==> src/rtl/moxie_wb_pkg.sv <==
// moxie_wb_pkg
//   Shared definitions for the moxie Wishbone arbiter slice.
//   - default bus widths and watchdog limit
//   - grant index constants (bit positions in grant_o, last_grant encoding)
//   - FSM state encoding
package moxie_wb_pkg;

    localparam int DEFAULT_AW      = 32;
    localparam int DEFAULT_DW      = 32;
    localparam int DEFAULT_TIMEOUT = 255;

    // Grant indices: bit position in grant_o, and the value held in last_grant.
    localparam int GNT_I = 0;
    localparam int GNT_D = 1;

    typedef enum logic [1:0] {
        ST_IDLE  = 2'd0,
        ST_GNT_I = 2'd1,
        ST_GNT_D = 2'd2
    } state_t;

endpackage

==> src/rtl/moxie_wb_watchdog.sv <==
// moxie_wb_watchdog
//   Comparator half of the bus watchdog. Flags the cycle that would be the
//   limit-th consecutive stalled strobe, so the arbiter can turn it into an
//   error instead of letting the slave hang the master.
// Ports:
//   count   in  CW    stalled cycles seen before this one
//   limit   in  CW+1  number of stalled cycles that triggers a timeout
//   stb     in  1     owner's strobe before any timeout masking
//   ack     in  1     slave ack
//   err     in  1     slave error
//   timeout out 1     one-cycle timeout pulse
module moxie_wb_watchdog #(
    parameter int CW = 8
) (
    input  logic [CW-1:0] count,
    input  logic [CW:0]   limit,
    input  logic          stb,
    input  logic          ack,
    input  logic          err,
    output logic          timeout
);

    logic [CW:0] count_incl;

    // Count including the current stalled cycle; widened so it cannot wrap.
    assign count_incl = {1'b0, count} + {{CW{1'b0}}, 1'b1};
    assign timeout    = stb && !ack && !err && (count_incl == limit);

endmodule

==> src/rtl/moxie_wb_arbiter.sv <==
// moxie_wb_arbiter
//   Two-master (instruction I, data D) to one-slave Wishbone arbiter.
//   Round-robin under contention, no preemption of a granted cycle, and a
//   watchdog that converts a hung slave into an error for the owner.
// Ports:
//   clk_i, rst_i                clock, asynchronous active-low reset
//   wb_I_* / wb_D_*             master-side ports (adr/dat/sel/we/cyc/stb in,
//                               dat/ack/err out)
//   wb_adr_o..wb_stb_o          slave-side request, muxed from the owner
//   wb_dat_i, wb_ack_i, wb_err_i slave response
//   grant_o                     {D,I} one-hot current owner (00 when idle)
//
// Handshake: a master requests by raising cyc; it owns the bus from the
// cycle after the grant registers until the edge where it samples its own
// cyc low. stb/ack/err pass through unchanged for the owner; the non-owner
// sees ack/err held at 0.
module moxie_wb_arbiter
    import moxie_wb_pkg::*;
#(
    parameter int AW      = DEFAULT_AW,
    parameter int DW      = DEFAULT_DW,
    parameter int TIMEOUT = DEFAULT_TIMEOUT
) (
    input  logic            clk_i,
    input  logic            rst_i,

    input  logic [AW-1:0]   wb_I_adr_i,
    input  logic [DW-1:0]   wb_I_dat_i,
    input  logic [DW/8-1:0] wb_I_sel_i,
    input  logic            wb_I_we_i,
    input  logic            wb_I_cyc_i,
    input  logic            wb_I_stb_i,
    output logic [DW-1:0]   wb_I_dat_o,
    output logic            wb_I_ack_o,
    output logic            wb_I_err_o,

    input  logic [AW-1:0]   wb_D_adr_i,
    input  logic [DW-1:0]   wb_D_dat_i,
    input  logic [DW/8-1:0] wb_D_sel_i,
    input  logic            wb_D_we_i,
    input  logic            wb_D_cyc_i,
    input  logic            wb_D_stb_i,
    output logic [DW-1:0]   wb_D_dat_o,
    output logic            wb_D_ack_o,
    output logic            wb_D_err_o,

    output logic [AW-1:0]   wb_adr_o,
    output logic [DW-1:0]   wb_dat_o,
    output logic [DW/8-1:0] wb_sel_o,
    output logic            wb_we_o,
    output logic            wb_cyc_o,
    output logic            wb_stb_o,
    input  logic [DW-1:0]   wb_dat_i,
    input  logic            wb_ack_i,
    input  logic            wb_err_i,

    output logic [1:0]      grant_o
);

    state_t state_q, state_d;
    logic   last_grant_q, last_grant_d;   // 1'(GNT_I) or 1'(GNT_D)
    logic   own_i, own_d;
    logic   stb_raw;
    logic   timeout;

    // ---------------------------------------------------------------
    // State register
    // ---------------------------------------------------------------
    always_ff @(posedge clk_i or negedge rst_i) begin
        if (!rst_i) begin
            state_q      <= ST_IDLE;
            last_grant_q <= 1'(GNT_I);    // D wins the first contention
        end else begin
            state_q      <= state_d;
            last_grant_q <= last_grant_d;
        end
    end

    // ---------------------------------------------------------------
    // Next-state logic
    // ---------------------------------------------------------------
    always_comb begin
        state_d      = state_q;
        last_grant_d = last_grant_q;
        unique case (state_q)
            ST_IDLE: begin
                if (wb_I_cyc_i && wb_D_cyc_i)
                    state_d = (last_grant_q == 1'(GNT_D)) ? ST_GNT_I : ST_GNT_D;
                else if (wb_I_cyc_i)
                    state_d = ST_GNT_I;
                else if (wb_D_cyc_i)
                    state_d = ST_GNT_D;
            end
            ST_GNT_I: begin
                if (!wb_I_cyc_i) begin
                    last_grant_d = 1'(GNT_I);
                    // Hand straight over to a waiting D, no idle bubble.
                    state_d = wb_D_cyc_i ? ST_GNT_D : ST_IDLE;
                end
            end
            ST_GNT_D: begin
                if (!wb_D_cyc_i) begin
                    last_grant_d = 1'(GNT_D);
                    state_d = wb_I_cyc_i ? ST_GNT_I : ST_IDLE;
                end
            end
            default: state_d = ST_IDLE;
        endcase
    end

    // ---------------------------------------------------------------
    // Output logic: slave-side request mux (all zero when idle)
    // ---------------------------------------------------------------
    assign own_i = (state_q == ST_GNT_I);
    assign own_d = (state_q == ST_GNT_D);

    always_comb begin
        wb_adr_o = '0;
        wb_dat_o = '0;
        wb_sel_o = '0;
        wb_we_o  = 1'b0;
        wb_cyc_o = 1'b0;
        stb_raw  = 1'b0;
        grant_o  = 2'b00;
        if (own_i) begin
            wb_adr_o       = wb_I_adr_i;
            wb_dat_o       = wb_I_dat_i;
            wb_sel_o       = wb_I_sel_i;
            wb_we_o        = wb_I_we_i;
            wb_cyc_o       = wb_I_cyc_i;
            stb_raw        = wb_I_stb_i;
            grant_o[GNT_I] = 1'b1;
        end else if (own_d) begin
            wb_adr_o       = wb_D_adr_i;
            wb_dat_o       = wb_D_dat_i;
            wb_sel_o       = wb_D_sel_i;
            wb_we_o        = wb_D_we_i;
            wb_cyc_o       = wb_D_cyc_i;
            stb_raw        = wb_D_stb_i;
            grant_o[GNT_D] = 1'b1;
        end
    end

    // A timed-out strobe is withdrawn from the slave for that cycle.
    assign wb_stb_o = stb_raw && !timeout;

    // Response routing: only the owner sees ack/err; read data is broadcast
    // but held at 0 during reset so every output is quiet while rst_i is low.
    assign wb_I_ack_o = own_i && wb_ack_i;
    assign wb_D_ack_o = own_d && wb_ack_i;
    assign wb_I_err_o = own_i && (wb_err_i || timeout);
    assign wb_D_err_o = own_d && (wb_err_i || timeout);
    assign wb_I_dat_o = rst_i ? wb_dat_i : '0;
    assign wb_D_dat_o = rst_i ? wb_dat_i : '0;

    // ---------------------------------------------------------------
    // Watchdog
    // ---------------------------------------------------------------
    generate
        if (TIMEOUT > 0) begin : g_wd
            localparam int CW = $clog2(TIMEOUT + 1);
            logic [CW-1:0] wd_cnt_q;

            always_ff @(posedge clk_i or negedge rst_i) begin
                if (!rst_i)
                    wd_cnt_q <= '0;
                else if (timeout || !stb_raw || wb_ack_i || wb_err_i)
                    wd_cnt_q <= '0;
                else
                    wd_cnt_q <= wd_cnt_q + 1'b1;
            end

            moxie_wb_watchdog #(
                .CW(CW)
            ) u_watchdog (
                .count   (wd_cnt_q),
                .limit   ((CW+1)'(TIMEOUT)),
                .stb     (stb_raw),
                .ack     (wb_ack_i),
                .err     (wb_err_i),
                .timeout (timeout)
            );
        end else begin : g_no_wd
            assign timeout = 1'b0;
        end
    endgenerate

endmodule

==> config.mk <==
export PLATFORM = ihp-sg13g2
export DESIGN_NAME = moxie_wb_arbiter
export DESIGN_NICKNAME = d
export VERILOG_FILES = /design/src/rtl/moxie_wb_pkg.sv /design/src/rtl/moxie_wb_watchdog.sv /design/src/rtl/moxie_wb_arbiter.sv
export SDC_FILE = /design/constraint.sdc
export NUM_CORES = 1
export LEC_CHECK = 0
export BUFFER_PORTS_ARGS = -buffer_cell sg13g2_buf_2
export CAP_MARGIN = 20
export CORE_ASPECT_RATIO = 0.9
export CORE_MARGIN = 20
export CORE_UTILIZATION = 35
export DETAILED_ROUTE_END_ITERATION = 10
export GPL_TIMING_DRIVEN = 1
export HOLD_SLACK_MARGIN = 0.15
export PLACE_DENSITY = 0.83
export SLEW_MARGIN = 40
export SYNTH_ARGS = -nofsm -noshare
export SYNTH_HDL_FRONTEND = slang
export SYNTH_HIERARCHICAL = 1
export SYNTH_SLANG_ARGS = --single-unit
==> constraint.sdc <==
create_clock -name clk_i -period 1.8 [get_ports clk_i]
set_clock_uncertainty 0.15 [all_clocks]
set_input_delay 0.36 -clock clk_i [delete_from_list [all_inputs] [get_ports clk_i]]
set_output_delay 0.36 -clock clk_i [all_outputs]
set_load 0.02 [all_outputs]
==> flow_metrics.env, run 1 <==
export IMPL_cts_hold_buf=0
export IMPL_rows=25
export IMPL_crit_type="flop to output port"
export IMPL_min_delay_start="last_grant_q"
export IMPL_wl_um=20100
export IMPL_cts_sinks=11
export IMPL_ios=319
export IMPL_fin_nets=855
export IMPL_post_place_ws_ps=-52.8
export IMPL_critPathLaunch="g_wd.wd_cnt_q[1]"
export IMPL_die_y_um=138
export IMPL_synth_warnings=4
export IMPL_worst_setup_path_start_kind="flop"
export IMPL_grt_overflow_total=0
export IMPL_cts_buffers_inserted=3
export IMPL_drive_above_1_share_pct=50.3
export IMPL_num_vias=3451
export IMPL_placed_cell_area_mm2=0.00627
export IMPL_grt_start_max_net_pins=9
export IMPL_rrSetupSlack_ps=170
export IMPL_clk_latency_ps=170
export IMPL_path_max_fanout=4
export IMPL_hpwlAfterDp_um=18000
export IMPL_worstPathArrival_ps=1280
export IMPL_synth_top_area_share_pct=20.6
export IMPL_finalWorstSetupSlack_ps=5.39
export IMPL_p_per_area_mw_per_mm2=234
export IMPL_clkTransAtPathRegs_ps=40
export IMPL_synth_seq_area_share_pct=14.4
export IMPL_p_total_mw=1.51
export IMPL_initial_core_util_pct=36.6
export IMPL_cts_tree="done"
export IMPL_cts_path_max_buffers=2
export IMPL_worstMarginPinSlew_ps=414
export IMPL_dieArea_mm2=0.0206
export IMPL_area_growth_syn_to_layout_pct=72.3
export IMPL_hold_class="flop to flop"
export IMPL_period_share_pct=99.7
export IMPL_fanout_violations=0
export IMPL_hold_ws_ps=184
export IMPL_die_x_um=149
export IMPL_fin_crit_ps=1790
export IMPL_rsz0062_at_grt="yes"
export IMPL_fin_area_mm2=0.00646
export IMPL_grt_pass1_vias=3223
export IMPL_finalWeightedCongestion=0.749
export IMPL_nWellTaps=0
export IMPL_syn_area_mm2=0.00375
export IMPL_leakage_nw=280
export IMPL_postSynthCellCount=332
export IMPL_portBuffers=318
export IMPL_grt_total_usage_pct=12.5
export IMPL_drt_pass1_iter_count=4
export IMPL_relSlewSlack_pct=83.5
export IMPL_clockRootBuffer="buf_4"
export IMPL_syn_area_per_cell_um2=11.3
export IMPL_drc=0
export IMPL_synth_area_leader_cell="a22oi_1"
export IMPL_hold_viol=0
export IMPL_synth_distinct_cells=32
export IMPL_drt_iter0_drc=261
export IMPL_setup_viol=0
export IMPL_final_max_slew_viol_count=0
export IMPL_ir_drop_uv=3530
export IMPL_status="completed"
export IMPL_fmax_mhz=557
export IMPL_maxCapViolCount=0
export IMPL_critPathCaptureType="output port"
export IMPL_cts_htree_levels=1
export IMPL_core_area_mm2=0.0103
export IMPL_ant_nets=0
export IMPL_r2r_start="g_wd.wd_cnt_q[3]"
export IMPL_antenna_found_initial=0
export IMPL_diodes=0
export IMPL_ys_seq_elements=11
export IMPL_routed_via_density=5.11
export IMPL_wl_per_cell_um=29.7
export IMPL_critical_path_required_ps=1290
export IMPL_grt_pass1_wl_um=27600
export IMPL_ys_top_cells_by_area="a22oi_1, dfrbpq_1, inv_1, buf_16, and2_1"
[cell type report]
cell class / count / area [µm²]
Sequential cell: 11 / 546
Tie cell: 21 / 152
Timing Repair Buffer: 377 / 3370
Fill cell: 607 / 3790
Clock buffer: 3 / 43.5
Clock inverter: 1 / 5.44
Inverter: 78 / 425
Multi-Input combinational cell: 185 / 1920
[critical path, stage by stage (launching register included)]
cell and delay, ps:
dfrbpq_2 190, and4_2 220, xnor2_1 100, nand3_1 80, or4_1 220, a21oi_2 70
buf_2 90, nor2_1 40, buf_2 100
[worst paths after layout]
kind / endpoint / cells past startpoint
hold reg to reg: last_grant_q / 2
setup / recovery: wb_stb_o / 8
max in group asynchronous: g_wd.wd_cnt_q[7] / 4
min in group asynchronous: g_wd.wd_cnt_q[1] / 3
setup reg to reg: g_wd.wd_cnt_q[7] / 10
hold / removal: last_grant_q / 2
[layout by cell type (no fill, tap or decap), types with 2 or more instances in the layout]
| cell type | synthesis | final |
|---|---|---|
| buf_2 | 0 | 325 |
| inv_1 | 78 | 79 |
| a22oi_1 | 71 | 71 |
| buf_1 | 38 | 49 |
| and2_1 | 38 | 38 |
| tiehi | 1 | 18 |
| nor2_1 | 11 | 11 |
| o21ai_1 | 7 | 7 |
| xnor2_1 | 7 | 7 |
| dfrbpq_1 | 11 | 7 |
| nand2_1 | 6 | 6 |
| xor2_1 | 6 | 6 |
| a21oi_1 | 6 | 5 |
| or3_1 | 4 | 4 |
| nand3_1 | 4 | 4 |
| nor2b_1 | 4 | 4 |
| buf_4 | 2 | 4 |
| nor4_1 | 4 | 4 |
| dfrbpq_2 | 0 | 4 |
| tielo | 1 | 3 |
| nor2b_2 | 2 | 2 |
| nand3b_1 | 2 | 2 |
| nand4_1 | 2 | 2 |
| nand2b_1 | 2 | 2 |
| buf_8 | 8 | 2 |
| nor3_1 | 2 | 2 |
[metrics by stage]
stage,utilization [%],std cells,setup TNS (ps)
global placement,61.0,656,0
CTS,62.3,668,0
floorplan,-,351,0
detailed placement,61.2,658,-291
global route,63.0,676,-333
finish,63.0,676,0
[flip-flops by register name, summed over array words and instances, names as in the netlist]
signal	flops
g_wd.wd_cnt_q	8
last_grant_q	1
state_q	2
[cells by family (layout without fill, tap and decap cells)]
logic type | count (synthesis) | after routing | synth area share (%)
other | 2 | 21 | 0.387
XOR/XNOR | 13 | 13 | 5.04
flip-flops | 11 | 11 | 14.4
AND/OR/NAND/NOR | 86 | 86 | 21.6
buffers and inverters | 134 | 459 | 34.2
AO/OA/AOI/OAI | 86 | 86 | 24.4
[repair_timing]
item	4_1_cts	5_1_grt
pin swaps	2	3
gates cloned	0	0
endpoints found under the setup margin	34	33
resized for setup	9	4
setup buffers	6	8
[synthesized netlist by cell type (all sizes together)]
| master | instances |
|---|---|
| a21o | 1 |
| a21oi | 6 |
| a221oi | 1 |
| a22oi | 71 |
| and2 | 38 |
| and3 | 1 |
| and4 | 1 |
| buf | 56 |
| dfrbpq | 11 |
| inv | 78 |
| nand2 | 6 |
| nand2b | 2 |
| nand3 | 4 |
| nand3b | 2 |
| nand4 | 2 |
| nor2 | 11 |
| nor2b | 6 |
| nor3 | 2 |
| nor4 | 4 |
| o21ai | 7 |
| or2 | 2 |
| or3 | 4 |
| or4 | 1 |
| tiehi | 1 |
| tielo | 1 |
| xnor2 | 7 |
| xor2 | 6 |
[power breakdown]
part / internal [mW] / switching, mW / total (mW)
Combinational: 0.448 / 0.586 / 1.03
Sequential: 0.352 / 0.0114 / 0.363
Clock: 0.0629 / 0.0511 / 0.114
Total: 0.863 / 0.649 / 1.51
[metal layers]
metal | vias to the layer above | routed length, µm | GRT usage (%)
Metal1 | 1729 | - | -
Metal3 | 165 | 9280 | 20.6
Metal4 | 4 | 1070 | 0.420
Metal5 | - | 34 | 0
Metal2 | 1553 | 9670 | 30.0
(Power assumes the default switching activity.)
==> run 2, diff against run 1 <==
--- a/config.mk
+++ b/config.mk
@@ -8,7 +8,6 @@
 export BUFFER_PORTS_ARGS = -buffer_cell sg13g2_buf_2
 export CAP_MARGIN = 20
 export CORE_ASPECT_RATIO = 0.9
-export CORE_MARGIN = 20
 export CORE_UTILIZATION = 35
 export DETAILED_ROUTE_END_ITERATION = 10
 export GPL_TIMING_DRIVEN = 1
==> run 2 against run 1 <==
The flow now finishes with violations (negative setup slack); design area is 1.7% lower; hold slack worse by 10 ps; global-route usage down 0.057 points; final cell count fell by 1.9%; worst setup slack got worse by 16 ps; count of clock-buffer cells in the layout stayed put; non-clock buffer count fell by 13; first-iteration DRC count shrank 15%; clock power up 4%; sequential share of layout area is 0.11 points higher; critical path type unchanged; critical endpoint is now wb_I_err_o; highest routed layer is now Metal4.
==> flow_metrics.env, run 2 (synthesis results as in run 1) <==
export IMPL_hold_viol=0
export IMPL_critPathCaptureType="output port"
export IMPL_grt_pass1_vias=3314
export IMPL_setup_viol=2
export IMPL_drt_iter0_drc=223
export IMPL_worstPathArrival_ps=1300
export IMPL_violations="negative setup slack"
export IMPL_ant_nets=0
export IMPL_hold_ws_ps=174
export IMPL_top_register="g_wd.wd_cnt_q"
export IMPL_ios=319
export IMPL_hold_class="flop to flop"
export IMPL_critPathSlowestCell="and4_2"
export IMPL_grt_total_usage_pct=12.4
export IMPL_num_vias=3318
export IMPL_fin_nets=842
export IMPL_rows=25
export IMPL_clockRootBuffer="buf_4"
export IMPL_finalWorstSetupSlack_ps=-10.8
export IMPL_routed_via_density=5.00
export IMPL_portBuffers=318
export IMPL_worst_setup_path_start_kind="flop"
export IMPL_relSlewSlack_pct=84.8
export IMPL_core_area_mm2=0.0103
export IMPL_status="finished, violations left"
export IMPL_drt_pass1_iter_count=4
export IMPL_fmax_mhz=552
export IMPL_ir_drop_uv=3300
export IMPL_crit_path_max_incr_delay_ps=210
export IMPL_layout_common_cells="buf_2, inv_1, a22oi_1"
export IMPL_clk_latency_ps=170
export IMPL_worstMarginPinSlew_ps=381
export IMPL_path_max_fanout=4
export IMPL_drc=0
export IMPL_r2r_cells=10
export IMPL_cts_hold_buf=0
export IMPL_wl_um=18700
export IMPL_mostFrequentLayoutCell="buf_2"
export IMPL_cts_htree_levels=1
export IMPL_grt_start_max_net_pins=9
export IMPL_fin_crit_ps=1810
export IMPL_leakage_nw=287
export IMPL_finalWeightedCongestion=0.698
export IMPL_critical_path_required_ps=1290
export IMPL_grt_pass1_wl_um=26100
export IMPL_crit_cells=8
export IMPL_crit_type="flop to output port"
export IMPL_p_per_area_mw_per_mm2=233
export IMPL_critPathBufInv=1
export IMPL_dieArea_mm2=0.0192
export IMPL_die_x_um=144
export IMPL_final_max_slew_viol_count=0
export IMPL_nWellTaps=0
export IMPL_wl_per_cell_um=28.2
export IMPL_crit_family="simple AND/OR/NAND/NOR gates"
export IMPL_cts_buffers_inserted=3
export IMPL_cts_path_max_buffers=2
export IMPL_fanout_violations=0
export IMPL_clkTransAtPathRegs_ps=40
export IMPL_cts_sinks=11
export IMPL_maxCapViolCount=0
export IMPL_tns_ps=-14.9
export IMPL_initial_core_util_pct=36.6
export IMPL_diodes=0
export IMPL_cts_tree="done"
export IMPL_largest_reg_flops=8
export IMPL_area_growth_syn_to_layout_pct=69.4
export IMPL_grt_overflow_total=0
export IMPL_min_path_cells=2
export IMPL_die_y_um=133
export IMPL_antenna_found_initial=0
export IMPL_hpwlAfterDp_um=16900
export IMPL_period_share_pct=101
export IMPL_drive_above_1_share_pct=51.6
export IMPL_rsz0062_at_grt="yes"
export IMPL_reg_largest_list="g_wd.wd_cnt_q (8), state_q (2), last_grant_q (1)"
export IMPL_path_cells="and4_2, and3_1, xnor2_1, nand4_1, a21oi_2, nor2_2, nor2b_1, buf_2"
## run 2: changes by cell type in the layout (fill, tap and decap cells not counted)
| cell | before | now |
|---|---|---|
| buf_1 | 49 | 35 |
| dfrbpq_2 | 4 | 3 |
| buf_4 | 4 | 3 |
| nor2_2 | 0 | 2 |
| buf_8 | 2 | 1 |
| nor2_1 | 11 | 9 |
| dfrbpq_1 | 7 | 8 |
| buf_2 | 325 | 328 |
## run 2: worst paths after layout
kind,start,to,slack [ps]
min,last_grant_q,last_grant_q,170
max,g_wd.wd_cnt_q[1],wb_I_err_o,-10
min reg2reg,last_grant_q,last_grant_q,170
max in group asynchronous,rst_i,state_q[1],810
min in group asynchronous,rst_i,g_wd.wd_cnt_q[0],430
max reg2reg,g_wd.wd_cnt_q[1],g_wd.wd_cnt_q[7],180
## run 2: layer usage
| metal | track usage (%) | wire length [µm] | vias to the layer above |
|---|---|---|---|
| Metal1 | - | - | 1706 |
| Metal3 | 20.0 | 8460 | 123 |
| Metal5 | 0 | 0 | - |
| Metal2 | 31.2 | 9550 | 1489 |
| Metal4 | 0.221 | 659 | 0 |
## run 2: stage by stage
stage                     cells  instance area [µm²]  power [mW]  util, %  setup WS [ps]
after detailed placement    652                 6200        1.34     60.5           14.8
after global routing        663                 6350        1.57     61.9           -120
after global placement      652                 6200        1.32     60.5           30.4
after CTS                   660                 6300        1.46     61.4           2.92
after floorplan             351                 3890        1.04        -            133
final                       663                 6350        1.48     61.9          -10.8
## run 2: worst min-delay path: cells and delay by family (launching register included)
| kind | cells | cell delay, ps |
|---|---|---|
| DFF | 1 | 200 |
| AOI/OAI and AO/OA | 1 | 50 |
| buffers and inverters | 1 | 40 |
## run 2: area by class of cell
cell class                 instances  area [µm²]
tie                               21         152
multi-input combinational        185        1930
clock inverter                     1        5.44
sequential                        11         544
clock buffer                       3        43.5
fill                             600        3900
inverter                          78         425
timing repair buffer             364        3250
## run 2: timing repair
action,4_1_cts,5_1_grt
endpoints found under the setup margin,22,49
pin swaps,4,6
resized for setup,7,8
setup buffers,4,3
## run 2: power by group
| part | internal (mW) | switching [mW] |
|---|---|---|
| Combinational | 0.433 | 0.567 |
| Clock | 0.0630 | 0.0554 |
| Sequential | 0.350 | 0.00993 |
==> run 3, diff against run 2 <==
==> constraint.sdc (replaced) <==
create_clock -name clk_i -period 1.8 [get_ports clk_i]
set_clock_uncertainty 0.15 [all_clocks]
set_input_delay 0.36 -clock clk_i [delete_from_list [all_inputs] [get_ports clk_i]]
set_output_delay 0.36 -clock clk_i [all_outputs]
set_load 0.01 [all_outputs]
==> run 3 against run 2 <==
Sequential power barely moved; die area is the same; combinational power fell by 8%; non-clock buffer count up 11; maximum frequency shrank 0.23%; register-to-register slack worse by 40 ps; total power decreased by 5.4%; global-route usage increased by 0.073 points; count of clock-buffer cells in the layout unchanged; the run still ends with negative setup slack unresolved; core utilization increased by 1.3 points.
==> flow_metrics.env, run 3 (synthesis results as in run 1) <==
export IMPL_status="finished, violations left"
export IMPL_violations="negative setup slack"
export IMPL_drt_iter0_drc=243
export IMPL_ir_drop_uv=3370
export IMPL_grt_pass1_vias=3347
export IMPL_p_clk_share_pct=8.4
export IMPL_fin_nets=853
export IMPL_critical_path_required_ps=1290
export IMPL_drc=0
export IMPL_grt_total_usage_pct=12.5
export IMPL_drt_pass1_iter_count=4
export IMPL_grt_pass1_wl_um=26300
export IMPL_finalWorstSetupSlack_ps=-14.9
export IMPL_hpwlAfterDp_um=17100
export IMPL_num_vias=3376
export IMPL_crit_end="wb_D_err_o"
export IMPL_core_area_mm2=0.0103
export IMPL_drive_above_1_share_pct=51.2
export IMPL_grt_start_max_net_pins=9
export IMPL_worst_setup_path_start_kind="flop"
export IMPL_grt_overflow_total=0
export IMPL_reg_largest_list="g_wd.wd_cnt_q (8), state_q (2), last_grant_q (1)"
export IMPL_antenna_found_initial=0
export IMPL_die_x_um=144
export IMPL_wl_um=19000
export IMPL_p_total_mw=1.40
export IMPL_cts_buffers_inserted=3
export IMPL_routed_via_density=5.01
export IMPL_crit_type="flop to output port"
export IMPL_post_place_ws_ps=-55.1
export IMPL_cts_tree="done"
export IMPL_initial_core_util_pct=36.6
export IMPL_fin_crit_ps=1810
export IMPL_hold_viol=0
export IMPL_min_delay_start="last_grant_q"
export IMPL_power_switching_uw=523
export IMPL_hold_class="flop to flop"
export IMPL_top_register="g_wd.wd_cnt_q"
export IMPL_path_max_fanout=4
export IMPL_die_y_um=133
export IMPL_p_per_area_mw_per_mm2=216
export IMPL_cts_htree_levels=1
export IMPL_dieArea_mm2=0.0192
export IMPL_switching_share_pct=37.4
export IMPL_final_max_slew_viol_count=0
export IMPL_mostFrequentLayoutCell="buf_2"
export IMPL_cts_sinks=11
export IMPL_intPower_uw=875
export IMPL_leakage_nw=280
export IMPL_fmax_mhz=551
export IMPL_r2r_start="g_wd.wd_cnt_q[3]"
export IMPL_maxCapViolCount=0
export IMPL_critPathCaptureType="output port"
export IMPL_wl_per_cell_um=28.2
export IMPL_diodes=0
export IMPL_path_cells="and4_2, and3_1, xnor2_1, nand4_1, a21oi_2, nor2_1, nor2b_1, buf_2"
export IMPL_critPathBufInv=1
export IMPL_ant_nets=0
export IMPL_r2r_cells=10
export IMPL_largest_reg_flops=8
export IMPL_ios=319
export IMPL_nWellTaps=0
export IMPL_clockRootBuffer="buf_4"
export IMPL_period_share_pct=101
export IMPL_cts_path_max_buffers=2
export IMPL_cts_hold_buf=0
export IMPL_critPathLaunch="g_wd.wd_cnt_q[1]"
export IMPL_fin_area_mm2=0.00648
export IMPL_finalWeightedCongestion=0.720
export IMPL_placed_cell_area_mm2=0.00628
export IMPL_rows=25
export IMPL_rsz0062_at_grt="yes"
export IMPL_p_seq_share_pct=25.8
export IMPL_setup_viol=3
export IMPL_crit_cells=8
export IMPL_layout_common_cells="buf_2, inv_1, a22oi_1"
export IMPL_portBuffers=318
export IMPL_critPathSlowestCell="and4_2"
export IMPL_clkTransAtPathRegs_ps=40
export IMPL_hold_ws_ps=193
export IMPL_worstReg2RegEnd="g_wd.wd_cnt_q[5]"
export IMPL_crit_family="simple AND/OR/NAND/NOR gates"
export IMPL_area_growth_syn_to_layout_pct=72.9
export IMPL_crit_path_max_incr_delay_ps=220
export IMPL_fanout_violations=0
export IMPL_relSlewSlack_pct=83.9
export IMPL_worstMarginPinSlew_ps=403
export IMPL_comb_power_share_pct=65.8
export IMPL_worstPathArrival_ps=1300
export IMPL_clk_latency_ps=170
export IMPL_rrSetupSlack_ps=140
run 3: cell types whose count changed in the layout (fill, tap and decap cells not counted):
cell      change
buf_1         +8
buf_4         +4
buf_2         -3
buf_8         +2
nor2_1        +2
nor2_2        -2
and2_1        -1
and2_2        +1
dfrbpq_1      -1
dfrbpq_2      +1
run 3: power groups by stage:
stage | Clock, mW | Combinational, mW | Sequential [mW]
2_1_floorplan | 0 | 0.550 | 0.364
3_3_place_gp | 0 | 0.850 | 0.364
3_5_place_dp | 0 | 0.875 | 0.367
4_1_cts | 0.119 | 0.885 | 0.365
5_1_grt | 0.129 | 0.996 | 0.361
6_report | 0.117 | 0.921 | 0.361
run 3: timing repair:
item / 4_1_cts / 5_1_grt
pin swaps: 4 / 4
setup endpoints to repair: 18 / 26
gates resized for setup: 7 / 9
setup buffers: 3 / 10
run 3: layout make-up:
class,count,area (µm²)
inverters,78,425
flip-flops and latches,11,546
tie cells,21,152
repair buffers,375,3390
multi-input cells,185,1920
fillers,610,3770
clock inverters,1,5.44
clock buffers,3,43.5
run 3: stage by stage:
stage	util (%)	cells	TNS [ps]
CTS	62.2	664	0
floorplan	-	351	0
finish	63.2	674	-27.5
global placement	61.0	654	0
detailed placement	61.3	657	-332
global route	63.2	674	-348
run 3: how the worst min path moves through the flow:
stage / depth (start not counted) / to
after floorplan: 2 / last_grant_q
final: 2 / last_grant_q
after global placement: 2 / last_grant_q
after global routing: 2 / state_q[1]
after detailed placement: 2 / last_grant_q
after CTS: 2 / last_grant_q
run 3: routing by layer:
layer	wire length, µm	up-vias	GRT usage (%)
Metal3	8700	128	20.6
Metal4	831	4	0.172
Metal5	34	-	0
Metal2	9430	1512	30.7
Metal1	-	1732	-
run 3: tightest hold or removal path: cells and delay by family, from the launching register on:
kind / cells / cell delay, ps
AOI/OAI and AO/OA: 1 / 60
DFF: 1 / 210
buffers and inverters: 1 / 40
